===== config.mk =====
export PLATFORM = ihp-sg13g2
export DESIGN_NAME = regfile_tagged_flat
export DESIGN_NICKNAME = d
export VERILOG_FILES = /design/src/rtl/regfile_tagged_pkg.sv /design/src/rtl/regfile_tagged_if.sv /design/src/rtl/regfile_rd_lookup.sv /design/src/rtl/regfile_tagged.sv /design/src/flat_wrapper.sv
export SDC_FILE = /design/constraint.sdc
export NUM_CORES = 2
export LEC_CHECK = 0
export ABC_AREA = 0
export BUFFER_PORTS_ARGS = -buffer_cell sg13g2_buf_2
export CORE_MARGIN = 18
export CORE_UTILIZATION = 55
export DETAILED_ROUTE_END_ITERATION = 8
export PLACE_DENSITY = 0.76
export SKIP_LAST_GASP = 1
export SLEW_MARGIN = 20
export SYNTH_ARGS = -nofsm -noshare
export SYNTH_HDL_FRONTEND = slang
export SYNTH_SLANG_ARGS = --single-unit
export TNS_END_PERCENT = 30

===== constraint.sdc =====
create_clock -name clk -period 4.6 [get_ports clk]
set_input_delay 0.92 -clock clk [delete_from_list [all_inputs] [get_ports clk]]
set_output_delay 0.92 -clock clk [all_outputs]
set_load 0.03 [all_outputs]

===== src/rtl/regfile_tagged_pkg.sv =====
`default_nettype none
// +----------------------------------------------------------------------------+
// | Module      : regfile_tagged_pkg                                           |
// | Description : Shared widths and constants for the tagged register file     |
// |               and its read lookup.                                         |
// |               Successor of the core defines header: register bus widths,   |
// |               register count, zero word, boolean constants and the ROB     |
// |               tag bus width.                                               |
// | Ports       : none (package)                                               |
// | Revision    : 1.0 - initial release                                        |
// +----------------------------------------------------------------------------+
package regfile_tagged_pkg;

  // Equivalents of RegBus / RegAddrBus / RegNum / RobTagBus
  localparam int unsigned c_reg_bus_w      = 32;
  localparam int unsigned c_reg_addr_bus_w = 5;
  localparam int unsigned c_reg_num        = 2 ** c_reg_addr_bus_w;
  localparam int unsigned c_rob_tag_bus_w  = 4;

  localparam logic [c_reg_bus_w-1:0] c_zero_word = '0;
  localparam logic                   c_true      = 1'b1;
  localparam logic                   c_false     = 1'b0;

  // Where a read port takes its answer from
  typedef enum logic [1:0] {
    RD_OFF    = 2'd0,  // disabled, x0, frozen or in reset
    RD_BYPASS = 2'd1,  // pending producer is committing this cycle
    RD_WAIT   = 2'd2,  // pending producer, consumer waits on the tag
    RD_VALUE  = 2'd3   // architectural value is current
  } rd_src_e;

endpackage : regfile_tagged_pkg
`default_nettype wire


===== src/rtl/regfile_tagged_if.sv =====
`default_nettype none
// +----------------------------------------------------------------------------+
// | Module      : regfile_tagged_if                                            |
// | Description : Bus bundle of the tagged register file. The master side     |
// |               (decode / ROB) drives control, rename, commit and read       |
// |               requests; the slave side (register file) returns read data. |
// | Signals     : rdy, flush, rn_req/rn_addr/rn_tag, cm_req/cm_addr/cm_tag/    |
// |               cm_data, rd_req/rd_addr (in), rd_data/rd_busy/rd_tag (out)   |
// | Revision    : 1.0 - initial release                                        |
// +----------------------------------------------------------------------------+
interface regfile_tagged_if
  import regfile_tagged_pkg::*;
#(
  parameter int DATA_W = c_reg_bus_w,
  parameter int ADDR_W = c_reg_addr_bus_w,
  parameter int TAG_W  = c_rob_tag_bus_w,
  parameter int NUM_RD = 2
);

  logic                     rdy;
  logic                     flush;
  logic                     rn_req;
  logic [ADDR_W-1:0]        rn_addr;
  logic [TAG_W-1:0]         rn_tag;
  logic                     cm_req;
  logic [ADDR_W-1:0]        cm_addr;
  logic [TAG_W-1:0]         cm_tag;
  logic [DATA_W-1:0]        cm_data;
  logic [NUM_RD-1:0]        rd_req;
  logic [NUM_RD*ADDR_W-1:0] rd_addr;
  logic [NUM_RD*DATA_W-1:0] rd_data;
  logic [NUM_RD-1:0]        rd_busy;
  logic [NUM_RD*TAG_W-1:0]  rd_tag;

  modport master (
    output rdy, flush, rn_req, rn_addr, rn_tag,
    output cm_req, cm_addr, cm_tag, cm_data,
    output rd_req, rd_addr,
    input  rd_data, rd_busy, rd_tag
  );

  modport slave (
    input  rdy, flush, rn_req, rn_addr, rn_tag,
    input  cm_req, cm_addr, cm_tag, cm_data,
    input  rd_req, rd_addr,
    output rd_data, rd_busy, rd_tag
  );

endinterface : regfile_tagged_if
`default_nettype wire


===== src/rtl/regfile_rd_lookup.sv =====
`default_nettype none
// +----------------------------------------------------------------------------+
// | Module      : regfile_rd_lookup                                            |
// | Description : One combinational read port of the tagged register file.    |
// |               Returns the committing value (bypass), the pending tag, or  |
// |               the stored value, in that priority order.                    |
// | Ports       : en        - rdy and not in reset                             |
// |               req/addr  - read request and register address                |
// |               busy_arr/tag_arr/data_arr - full register state              |
// |               cm_req/cm_tag/cm_data     - same-cycle commit for bypass     |
// |               data/busy/tag             - read result                      |
// | Revision    : 1.0 - initial release                                        |
// +----------------------------------------------------------------------------+
module regfile_rd_lookup
  import regfile_tagged_pkg::*;
#(
  parameter int DATA_W = c_reg_bus_w,
  parameter int ADDR_W = c_reg_addr_bus_w,
  parameter int TAG_W  = c_rob_tag_bus_w,
  localparam int NREG  = 2 ** ADDR_W
) (
  input  logic                         en,
  input  logic                         req,
  input  logic [ADDR_W-1:0]            addr,
  input  logic [NREG-1:0]              busy_arr,
  input  logic [NREG-1:0][TAG_W-1:0]   tag_arr,
  input  logic [NREG-1:0][DATA_W-1:0]  data_arr,
  input  logic                         cm_req,
  input  logic [TAG_W-1:0]             cm_tag,
  input  logic [DATA_W-1:0]            cm_data,
  output logic [DATA_W-1:0]            data,
  output logic                         busy,
  output logic [TAG_W-1:0]             tag
);

  rd_src_e w_src;

  always_comb begin
    w_src = RD_OFF;
    if (en && req && (addr != '0)) begin
      if (busy_arr[addr] && cm_req && (tag_arr[addr] == cm_tag)) begin
        w_src = RD_BYPASS;
      end else if (busy_arr[addr]) begin
        w_src = RD_WAIT;
      end else begin
        w_src = RD_VALUE;
      end
    end
  end

  always_comb begin
    data = '0;
    busy = c_false;
    tag  = '0;
    case (w_src)
      RD_BYPASS: data = cm_data;
      RD_WAIT: begin
        busy = c_true;
        tag  = tag_arr[addr];
      end
      RD_VALUE:  data = data_arr[addr];
      default:   data = '0;
    endcase
  end

endmodule : regfile_rd_lookup
`default_nettype wire


===== src/rtl/regfile_tagged.sv =====
`default_nettype none
// +----------------------------------------------------------------------------+
// | Module      : regfile_tagged                                               |
// | Description : Architectural register file for an out-of-order back end.   |
// |               Each register holds data, a busy bit and the ROB tag of its  |
// |               pending producer. Decode renames, the ROB commits, a flush  |
// |               drops all rename state. Register 0 is hard-wired to zero.   |
// | Ports       : clk - clock, rising edge                                     |
// |               rst - synchronous reset, active low                          |
// |               bus - regfile_tagged_if.slave (control, rename, commit,      |
// |                     read ports)                                            |
// | Revision    : 1.0 - initial release                                        |
// +----------------------------------------------------------------------------+
module regfile_tagged
  import regfile_tagged_pkg::*;
#(
  parameter int DATA_W = c_reg_bus_w,
  parameter int ADDR_W = c_reg_addr_bus_w,
  parameter int TAG_W  = c_rob_tag_bus_w,
  parameter int NUM_RD = 2
) (
  input  logic             clk,
  input  logic             rst,
  regfile_tagged_if.slave  bus
);

  localparam int c_nreg = 2 ** ADDR_W;

  logic [c_nreg-1:0][DATA_W-1:0] r_data;
  logic [c_nreg-1:0]             r_busy;
  logic [c_nreg-1:0][TAG_W-1:0]  r_tag;

  logic w_rn_wr;
  logic w_cm_wr;
  logic w_cm_clr;
  logic w_rd_en;

  assign w_rn_wr = bus.rn_req && (bus.rn_addr != '0);
  assign w_cm_wr = bus.cm_req && (bus.cm_addr != '0);
  // A rename of the same register this cycle keeps it busy under the new tag
  assign w_cm_clr = w_cm_wr && (r_tag[bus.cm_addr] == bus.cm_tag) &&
                    !(w_rn_wr && (bus.rn_addr == bus.cm_addr));
  // Reads are blanked while frozen or held in reset
  assign w_rd_en = rst && bus.rdy;

  always_ff @(posedge clk) begin
    if (!rst) begin
      r_data <= '0;
      r_busy <= '0;
      r_tag  <= '0;
    end else if (bus.rdy) begin
      // The committing instruction is older than any flush, so its data lands
      if (w_cm_wr) begin
        r_data[bus.cm_addr] <= bus.cm_data;
      end
      if (bus.flush) begin
        r_busy <= '0;
      end else begin
        if (w_cm_clr) begin
          r_busy[bus.cm_addr] <= c_false;
        end
        if (w_rn_wr) begin
          r_busy[bus.rn_addr] <= c_true;
          r_tag[bus.rn_addr]  <= bus.rn_tag;
        end
      end
    end
  end

  logic [DATA_W-1:0] w_rd_data [NUM_RD];
  logic              w_rd_busy [NUM_RD];
  logic [TAG_W-1:0]  w_rd_tag  [NUM_RD];

  generate
    for (genvar k = 0; k < NUM_RD; k++) begin : g_rd_port
      regfile_rd_lookup #(
        .DATA_W (DATA_W),
        .ADDR_W (ADDR_W),
        .TAG_W  (TAG_W)
      ) u_lookup (
        .en       (w_rd_en),
        .req      (bus.rd_req[k]),
        .addr     (bus.rd_addr[k*ADDR_W +: ADDR_W]),
        .busy_arr (r_busy),
        .tag_arr  (r_tag),
        .data_arr (r_data),
        .cm_req   (bus.cm_req),
        .cm_tag   (bus.cm_tag),
        .cm_data  (bus.cm_data),
        .data     (w_rd_data[k]),
        .busy     (w_rd_busy[k]),
        .tag      (w_rd_tag[k])
      );
    end
  endgenerate

  always_comb begin
    bus.rd_data = '0;
    bus.rd_busy = '0;
    bus.rd_tag  = '0;
    for (int k = 0; k < NUM_RD; k++) begin
      bus.rd_data[k*DATA_W +: DATA_W] = w_rd_data[k];
      bus.rd_busy[k]                  = w_rd_busy[k];
      bus.rd_tag[k*TAG_W +: TAG_W]    = w_rd_tag[k];
    end
  end

endmodule : regfile_tagged
`default_nettype wire


===== src/flat_wrapper.sv =====
// flat-port wrapper written by rule: the top's interface ports become plain ports
module regfile_tagged_flat import regfile_tagged_pkg::*;
#(
  parameter int DATA_W = c_reg_bus_w,
  parameter int ADDR_W = c_reg_addr_bus_w,
  parameter int TAG_W  = c_rob_tag_bus_w,
  parameter int NUM_RD = 2
)
  (clk, rst, bus_rdy, bus_flush, bus_rn_req, bus_rn_addr, bus_rn_tag, bus_cm_req, bus_cm_addr, bus_cm_tag, bus_cm_data, bus_rd_req, bus_rd_addr, bus_rd_data, bus_rd_busy, bus_rd_tag);
  regfile_tagged_if #(.DATA_W(DATA_W), .ADDR_W(ADDR_W), .TAG_W(TAG_W), .NUM_RD(NUM_RD)) bus_i ();
  input  logic clk;
  input  logic rst;
  input wire logic [$bits(bus_i.rdy)-1:0] bus_rdy;
  input wire logic [$bits(bus_i.flush)-1:0] bus_flush;
  input wire logic [$bits(bus_i.rn_req)-1:0] bus_rn_req;
  input wire logic [$bits(bus_i.rn_addr)-1:0] bus_rn_addr;
  input wire logic [$bits(bus_i.rn_tag)-1:0] bus_rn_tag;
  input wire logic [$bits(bus_i.cm_req)-1:0] bus_cm_req;
  input wire logic [$bits(bus_i.cm_addr)-1:0] bus_cm_addr;
  input wire logic [$bits(bus_i.cm_tag)-1:0] bus_cm_tag;
  input wire logic [$bits(bus_i.cm_data)-1:0] bus_cm_data;
  input wire logic [$bits(bus_i.rd_req)-1:0] bus_rd_req;
  input wire logic [$bits(bus_i.rd_addr)-1:0] bus_rd_addr;
  output wire logic [$bits(bus_i.rd_data)-1:0] bus_rd_data;
  output wire logic [$bits(bus_i.rd_busy)-1:0] bus_rd_busy;
  output wire logic [$bits(bus_i.rd_tag)-1:0] bus_rd_tag;
  assign bus_i.rdy = bus_rdy;
  assign bus_i.flush = bus_flush;
  assign bus_i.rn_req = bus_rn_req;
  assign bus_i.rn_addr = bus_rn_addr;
  assign bus_i.rn_tag = bus_rn_tag;
  assign bus_i.cm_req = bus_cm_req;
  assign bus_i.cm_addr = bus_cm_addr;
  assign bus_i.cm_tag = bus_cm_tag;
  assign bus_i.cm_data = bus_cm_data;
  assign bus_i.rd_req = bus_rd_req;
  assign bus_i.rd_addr = bus_rd_addr;
  assign bus_rd_data = bus_i.rd_data;
  assign bus_rd_busy = bus_i.rd_busy;
  assign bus_rd_tag = bus_i.rd_tag;
  regfile_tagged #(.DATA_W(DATA_W), .ADDR_W(ADDR_W), .TAG_W(TAG_W), .NUM_RD(NUM_RD)) u_core (.clk(clk), .rst(rst), .bus(bus_i));
endmodule

===== ihp-sg13g2_excerpts/config.mk =====
# Some lines of ihp-sg13g2/config.mk
# The design's config.mk overrides what is set with ?=.
export DONT_USE_CELLS += \
sg13g2_lgcp_1 \
sg13g2_sighold \
sg13g2_slgcp_1 \
sg13g2_dfrbp_2
export IO_PLACER_V ?= Metal2
export IO_PLACER_H ?= Metal3
export CORE_MARGIN ?= 17.5
export PLACE_DENSITY ?= 0.65
export MIN_ROUTING_LAYER    ?= Metal2
export MAX_ROUTING_LAYER    ?= Metal5

===== ihp-sg13g2_excerpts/tech.lef =====
# Some lines of ihp-sg13g2/lef/sg13g2_tech.lef
LAYER Metal2
  TYPE ROUTING ;
  DIRECTION VERTICAL ;
  PITCH 0.48 ;
  WIDTH 0.20 ;
END Metal2
LAYER Metal3
  TYPE ROUTING ;
  DIRECTION HORIZONTAL ;
  PITCH 0.42 ;
  WIDTH 0.20 ;
END Metal3
LAYER Metal4
  TYPE ROUTING ;
  DIRECTION VERTICAL ;
  PITCH 0.48 ;
  WIDTH 0.20 ;
END Metal4
LAYER Metal5
  TYPE ROUTING ;
  DIRECTION HORIZONTAL ;
  PITCH 0.42 ;
  WIDTH 0.20 ;
END Metal5
# Some lines of ihp-sg13g2/lef/sg13g2_stdcell.lef
SITE CoreSite
  CLASS CORE ;
  SIZE 0.48 BY 3.78 ;
END CoreSite

===== ihp-sg13g2_excerpts/setRC.tcl =====
# Some lines of ihp-sg13g2/setRC.tcl
# Resistance in kohm and capacitance in pF, per um of wire. Final timing uses extracted values instead.
set_layer_rc -layer Metal2 -resistance 2.53519E-03 -capacitance 1.69121E-04
set_layer_rc -layer Metal3 -resistance 1.54329E-03 -capacitance 1.82832E-04
set_layer_rc -layer Metal4 -resistance 6.31424E-04 -capacitance 1.66454E-04
set_layer_rc -layer Metal5 -resistance 6.84051E-04 -capacitance 8.57431E-05
set_wire_rc -signal -resistance 2.07259E-03 -capacitance 1.73072E-04
set_wire_rc -clock -resistance 2.48603E-03 -capacitance 1.44812E-04

===== ihp-sg13g2_excerpts/cells.lib =====
/* Excerpt of the cell library that the flow read, with its values unchanged. Cells: for some kinds
   of gate, the type with the most total area after synthesis. It also covers part of the worst
   setup path after layout. Delay tables are given for some arcs of that path, cut to the rows and
   columns near its slews and loads. Of an arc's conditions, only those that set its delay on the
   path are kept. Everything else is left out. */
/* ihp-sg13g2/lib/sg13g2_stdcell_typ_1p20V_25C.lib */
library (sg13g2_stdcell_typ_1p20V_25C) {
  delay_model : table_lookup;
  capacitive_load_unit (1,pf);
  leakage_power_unit : "1pW";
  time_unit : "1ns";
  voltage_unit : "1V";
  nom_temperature : 25;
  nom_voltage : 1.2;
  operating_conditions (sg13g2_stdcell_typ_1p20V_25C) {
    process : 1;
    temperature : 25;
    voltage : 1.2;
  }
  lu_table_template (TIMING_DELAY_7x7ds1) {
    variable_1 : input_net_transition;
    variable_2 : total_output_net_capacitance;
  }
  cell (sg13g2_a21oi_1) {
    area : 9.072;
    cell_leakage_power : 114.477;
    pin (Y) {
      direction : "output";
      function : "!((A1*A2)+B1)";
      max_capacitance : 0.3;
    }
    pin (A1) {
      direction : "input";
      capacitance : 0.00301392;
    }
    pin (A2) {
      direction : "input";
      capacitance : 0.00304949;
    }
    pin (B1) {
      direction : "input";
      capacitance : 0.00287829;
    }
  }
  cell (sg13g2_a22oi_1) {
    area : 10.8486;
    pin (Y) {
      direction : "output";
      function : "!((A1*A2)+(B1*B2))";
      max_capacitance : 0.3;
      timing () {
        related_pin : "A2";
        timing_sense : negative_unate;
        timing_type : combinational;
        when : "(A1 * B1)";
        cell_rise (TIMING_DELAY_7x7ds1) {
          index_1 ("0.0186, 0.0966");
          index_2 ("0.001, 0.0234");
          values ( \
            "0.0613914, 0.19217", \
            "0.0914372, 0.225951" \
          );
        }
      }
    }
    pin (A1) {
      direction : "input";
      capacitance : 0.00310361;
    }
    pin (A2) {
      direction : "input";
      capacitance : 0.00309569;
    }
    pin (B1) {
      direction : "input";
      capacitance : 0.00303787;
    }
    pin (B2) {
      direction : "input";
      capacitance : 0.00301539;
    }
  }
  cell (sg13g2_buf_2) {
    area : 9.072;
    pin (X) {
      direction : "output";
      function : "A";
      max_capacitance : 0.6;
      timing () {
        related_pin : "A";
        timing_sense : positive_unate;
        timing_type : combinational;
        cell_rise (TIMING_DELAY_7x7ds1) {
          index_1 ("0.0186, 0.0966");
          index_2 ("0.001, 0.0468");
          values ( \
            "0.0560683, 0.126202", \
            "0.0935084, 0.164723" \
          );
        }
      }
    }
    pin (A) {
      direction : "input";
      capacitance : 0.00261926;
    }
  }
  cell (sg13g2_dfrbpq_1) {
    area : 48.9888;
    cell_leakage_power : 510.516;
    pin (Q) {
      direction : "output";
      function : "IQ";
      max_capacitance : 0.3;
    }
    pin (CLK) {
      direction : "input";
      capacitance : 0.00276968;
    }
    pin (D) {
      direction : "input";
      capacitance : 0.00141962;
    }
    pin (RESET_B) {
      direction : "input";
      capacitance : 0.00508666;
    }
    ff (IQ,IQN) {
      clear : "RESET_B'";
      clocked_on : "CLK";
      next_state : "D";
    }
  }
  cell (sg13g2_inv_1) {
    area : 5.4432;
    pin (Y) {
      direction : "output";
      function : "!(A)";
      max_capacitance : 0.3;
      timing () {
        related_pin : "A";
        timing_sense : negative_unate;
        timing_type : combinational;
        cell_rise (TIMING_DELAY_7x7ds1) {
          index_1 ("0.0966, 0.174");
          index_2 ("0.0648, 0.108");
          values ( \
            "0.243951, 0.363448", \
            "0.285953, 0.405855" \
          );
        }
      }
    }
    pin (A) {
      direction : "input";
      capacitance : 0.00286745;
    }
  }
  cell (sg13g2_mux4_1) {
    area : 38.1024;
    cell_leakage_power : 464.975;
    pin (X) {
      direction : "output";
      function : "(A0*(!S0*!S1))+(A1*(S0*!S1))+(A2*(!S0*S1))+(A3*(S0*S1))";
      max_capacitance : 0.3;
    }
    pin (A0) {
      direction : "input";
      capacitance : 0.0027824;
    }
    pin (A1) {
      direction : "input";
      capacitance : 0.00275974;
    }
    pin (A2) {
      direction : "input";
      capacitance : 0.00278105;
    }
    pin (A3) {
      direction : "input";
      capacitance : 0.00284281;
    }
    pin (S0) {
      direction : "input";
      capacitance : 0.00824878;
    }
    pin (S1) {
      direction : "input";
      capacitance : 0.00501805;
    }
  }
  cell (sg13g2_nand3_1) {
    area : 9.072;
    pin (Y) {
      direction : "output";
      function : "!(A*B*C)";
      max_capacitance : 0.3;
      timing () {
        related_pin : "C";
        timing_sense : negative_unate;
        timing_type : combinational;
        cell_fall (TIMING_DELAY_7x7ds1) {
          index_1 ("0.174, 0.3294");
          index_2 ("0.001, 0.0234");
          values ( \
            "0.099889, 0.250183", \
            "0.123249, 0.295429" \
          );
        }
      }
    }
    pin (A) {
      direction : "input";
      capacitance : 0.00287977;
    }
    pin (B) {
      direction : "input";
      capacitance : 0.00300949;
    }
    pin (C) {
      direction : "input";
      capacitance : 0.00297917;
    }
  }
  cell (sg13g2_nor2_1) {
    area : 7.2576;
    cell_leakage_power : 82.9235;
    pin (Y) {
      direction : "output";
      function : "!(A+B)";
      max_capacitance : 0.3;
    }
    pin (A) {
      direction : "input";
      capacitance : 0.00304068;
    }
    pin (B) {
      direction : "input";
      capacitance : 0.00291906;
    }
  }
  cell (sg13g2_o21ai_1) {
    area : 9.072;
    cell_leakage_power : 126.64;
    pin (Y) {
      direction : "output";
      function : "!((A1+A2)*B1)";
      max_capacitance : 0.3;
      timing () {
        related_pin : "A2";
        timing_sense : negative_unate;
        timing_type : combinational;
        cell_rise (TIMING_DELAY_7x7ds1) {
          index_1 ("0.0966, 0.174");
          index_2 ("0.039, 0.0648, 0.108, 0.18");
          values ( \
            "0.359716, 0.537206, 0.834034, 1.32767", \
            "0.394957, 0.572486, 0.869307, 1.3633" \
          );
        }
      }
    }
    pin (A1) {
      direction : "input";
      capacitance : 0.00337155;
    }
    pin (A2) {
      direction : "input";
      capacitance : 0.0033406;
    }
    pin (B1) {
      direction : "input";
      capacitance : 0.00320963;
    }
  }
  cell (sg13g2_xnor2_1) {
    area : 14.5152;
    pin (Y) {
      direction : "output";
      function : "!(A^B)";
      max_capacitance : 0.3;
      timing () {
        related_pin : "B";
        timing_sense : non_unate;
        timing_type : combinational;
        cell_rise (TIMING_DELAY_7x7ds1) {
          index_1 ("0.0186, 0.0966, 0.174");
          index_2 ("0.001, 0.0234, 0.039");
          values ( \
            "0.04714, 0.18021, 0.270233", \
            "0.0754391, 0.216223, 0.306536", \
            "0.0931871, 0.250497, 0.341779" \
          );
        }
      }
    }
    pin (A) {
      direction : "input";
      capacitance : 0.00562179;
    }
    pin (B) {
      direction : "input";
      capacitance : 0.00508831;
    }
  }
}

# Use of the excerpt's cells after synthesis
synth_cell_usage:
  columns: ["lib_cell", "n", "total_area_um2"]
  rows:
  - ["dfrbpq_1", 1148, 56239.1]
  - ["a21oi_1", 1312, 11902.5]
  - ["mux4_1", 258, 9830.4]
  - ["o21ai_1", 1030, 9344.2]
  - ["nor2_1", 928, 6735.1]
  - ["buf_2", 328, 2975.6]
  - ["a22oi_1", 170, 1844.3]
  - ["nand3_1", 88, 798.3]
  - ["inv_1", 81, 440.9]
  - ["xnor2_1", 4, 58.1]
  - ["other types (27)", 3035, 31688.5]
  - ["total", 8382, 131856.9]

# Worst setup path after layout, arc by arc
# With extracted wires. A load is pins plus wire; the timer also models wire resistance, so a delay can differ from the table's value at that load.
layout_path_start:
  kind: "input-to-output"
  port_arrival_ns: 0.9200
layout_arcs:
  columns: ["lib_cell", "arc", "edge_in_out", "input_wire_delay_ns", "in_slew_ns", "output_load_pF", "cell_delay_ns"]
  rows:
  - ["buf_2", "A->X", "fall->fall", 0.0000, 0.0001, 0.0802, 0.1483]
  - ["buf_2", "A->X", "fall->fall", 0.0042, 0.1310, 0.0636, 0.1892]
  - ["inv_1", "A->Y", "fall->rise", 0.0007, 0.1066, 0.1037, 0.3551]
  - ["mux2_1", "S->X", "rise->fall", 0.0039, 0.4204, 0.0160, 0.2808]
  - ["a22oi_1", "A2->Y", "fall->rise", 0.0003, 0.0731, 0.0133, 0.1554]
  - ["nand3_1", "C->Y", "rise->fall", 0.0004, 0.1769, 0.0141, 0.1886]
  - ["xnor2_1", "B->Y", "fall->rise", 0.0002, 0.1448, 0.0097, 0.1452]
  - ["nand4_1", "B->Y", "rise->fall", 0.0001, 0.1216, 0.0055, 0.1406]
  - ["buf_4", "A->X", "fall->fall", 0.0000, 0.1202, 0.0319, 0.1289]
  - ["buf_2", "A->X", "fall->fall", 0.0011, 0.0407, 0.0885, 0.1786]
  - ["o21ai_1", "A2->Y", "fall->rise", 0.0009, 0.1432, 0.0660, 0.5640]
  - ["buf_1", "A->X", "rise->rise", 0.0050, 0.6624, 0.0120, 0.2118]
  - ["buf_2", "A->X", "rise->rise", 0.0002, 0.0714, 0.0336, 0.1314]
layout_capture:
  t_arrival_ns: 3.7557
  required_time_ns: 3.6800
  path_slack_ns: -0.0757

==> out/qor.yml <==
status:
  status: "finished with violations"
  violations: "fanout limit, setup timing"
cts:
  numCtsBuffers: 193
  cts.htree.levels: 5
  cts-root-buf: "buf_16"
  tritoncts: "built"
  clk_path_buf_depth: 4
  clock_latency_ns: 0.44
  clkSinkCount: 1148
  clkTransAtPathRegs_ns: 0.02
  cts_hold_buf: 0
placement:
  portBuffers: 141
  gp_congestion: 0.611
  placed_cell_area_sq_um: 141000
  dp_hpwl_um: 320000
  place_inst: 9845
  dpl_worst_slack_ns: -0.394
grt:
  grt_max_degree: 17
  antenna_found_initial: 10
  grt_pass1_vias: 67800
  grt_pass1_wl_um: 585000
  overflow: 0
  groute.usage.overall: 0.186
critical_path:
  start_kind: "input port"
  cp.buffers_inverters: 7
  cp_common_cell: "buf_2"
  crit_required_ns: 3.68
  crit_path_max_incr_delay_ns: 0.56
  crit_chain: "buf_2 -> buf_2 -> inv_1 -> mux2_1 -> a22oi_1 -> nand3_1 -> xnor2_1 -> nand4_1 -> buf_4 -> buf_2 -> o21ai_1 -> buf_1 -> buf_2"
  cp-end-kind: "output port"
  arrival_ns: 3.76
  cpMaxStageDelayCell: "o21ai_1"
  crit_type: "in -> out"
  cp_top_family: "buffers and inverters"
  worstPathMaxFanout: 8
synth:
  synth_comb_area_leader: "compound AO/OA/AOI/OAI gates"
  ys_seq_elements: 1148
  synth_xor_area_frac: 0.00132
  syn_avg_cell_area_sq_um: 15.7
  synthTopCellsByArea: "dfrbpq_1 (43%), a21oi_1 (9.0%), mux4_1 (7.5%)"
  yosysUniqueCellTypes: 37
  syn_area_sq_um: 132000
  ys_seq_area_frac: 0.427
  netlist.top_cell.by_area: "dfrbpq_1"
  synth_top_area_share: 0.427
  synth_ff_type: "dfrbpq_1"
  synth-compound-area-share: 0.208
  syn_inst: 8382
  synth-warning-count: 1
  yosysMostFrequentCell: "a21oi_1"
  synth-simple-area-share: 0.148
  synthMuxAreaShare: 0.130
  synth_common_cells: "a21oi_1 (1,312), dfrbpq_1 (1,148), o21ai_1 (1,030)"
run:
  drv_cap: 0
finish:
  fin_area_sq_um: 150000
  utilization: 0.630
  fin_nets: 10100
  areaGrowthSynthToFinish_pct: 13.9
  final_cells: 10100
  drive_gt1_frac: 0.0512
  fillers: 11900
timing:
  drv_fanout: 1
  period_needed_ns: 4.68
  postLayoutSetupSlackWorst_ns: -0.0757
  tns_ns: -0.0757
  slew_headroom: 0.563
  rsz0062_at_grt: "yes"
  final-hold-violation-count: 0
  max_freq_ghz: 0.214
  hold_ws_ns: 0.306
  setup_violations: 1
  worst_slew_pin_slew_ns: 1.10
  fin_skew_ns: 0.0144
  final.period_utilization: 1.02
  finalMaxSlewViolations: 0
floorplan:
  die_w_um: 526
  die_h_um: 526
  dieArea_sq_um: 276000
  taps: 0
  design.core.area_sq_um: 239000
  initial_core_util: 0.553
  ios: 142
  rows: 129
detailed_routing:
  firstDrtPassIters: 5
  viasPerCell: 7.41
  num_vias: 74500
  wl_um: 416000
  drtIter0Drc: 8763
  ant_nets: 0
  drt-wirelength-per-cell_um: 41.4
  drcViolationCount: 0
pwr:
  p_leak_nw: 6330
  p_per_area_nw_per_um2: 169
  total_power_mw: 25.3
  max-vdd-ir-drop_mv: 12.7
hold_path:
  hp-class: "reg -> reg"
==> what timing repair did <==
action                                  CTS  global route
setup buffers                             1             0
endpoints found under the setup margin   22             2
gates resized for setup                   2             1
pin swaps                                 2             1
==> worst paths after layout <==
check / end / startpoint / depth (start not counted) / slack (ns)
worst min-delay path: u_core.r_busy[0]$_SDFFE_PN0P_ / u_core.r_busy[0]$_SDFFE_PN0P_ / 1 / 0.31
worst max register to register: u_core.r_busy[19]$_SDFFE_PN0P_ / u_core.r_tag[116]$_SDFFE_PN0P_ / 9 / 1.98
worst min register to register: u_core.r_busy[0]$_SDFFE_PN0P_ / u_core.r_busy[0]$_SDFFE_PN0P_ / 1 / 0.31
worst max-delay path: bus_rd_data[2] / bus_rd_addr[2] / 13 / -0.08
==> layout by cell type, fill, tap and decap left out, drive strengths merged <==
cell type,n
a21o,63
a21oi,1322
a221oi,230
a22oi,170
and2,83
and3,2
antennanp,9
buf,1689
dfrbpq,1148
inv,86
mux2,401
mux4,258
nand2,923
nand2b,301
nand3,88
nand3b,5
nand4,18
nor2,934
nor2b,40
nor3,49
nor4,27
o21ai,1030
or2,22
or3,4
or4,3
tiehi,1148
xnor2,4
xor2,8
==> area by class of cell <==
type | count | area, sq um | area share
Sequential cell | 1148 | 56200 | 0.374
Inverter | 85 | 470 | 0.00313
Tie cell | 1148 | 8330 | 0.0555
Clock inverter | 1 | 10.9 | 0.0000725
Clock buffer | 209 | 9480 | 0.0631
Multi-Input combinational cell | 5985 | 64200 | 0.427
Antenna cell | 9 | 49.0 | 0.000326
Timing Repair Buffer | 1480 | 11400 | 0.0762
==> per-layer routing <==
layer | vias to the layer above | track usage | wire (um)
Metal1 | 32600 | - | -
Metal2 | 34900 | 0.423 | 172000
Metal3 | 6568 | 0.291 | 180000
Metal4 | 386 | 0.0396 | 58600
Metal5 | - | 0.00464 | 5480
==> sequential cells by signal (all words and copies together) (netlist names) <==
name	cells
u_core.r_tag	124
u_core.r_busy	32
u_core.r_data	992
==> kinds of logic (layout without fill, tap and decap cells) <==
kind of cell / count (synthesis) / in the layout
AO/OA/AOI/OAI: 2815 / 2815
AND/OR/NAND/NOR: 2499 / 2499
buffers and inverters: 1248 / 1775
flip-flops: 1148 / 1148
multiplexers: 659 / 659
XOR/XNOR: 12 / 12
other: 1 / 1157
==> report_power, final <==
part,internal (mW),switching [mW]
logic,0.582,1.17
registers,13.6,0.0226
clock network,6.61,3.38
==> worst reg2reg max path: stages, from the launching register on <==
cell and delay (ns):
dfrbpq_1 0.23, mux2_1 0.17, nand3_1 0.07, nand4_1 0.18
nor4_1 0.28, a21o_1 0.18, nand4_1 0.32, nor4_2 0.63
buf_1 0.31, o21ai_1 0.11
Power figures use the tool's default switching activity.
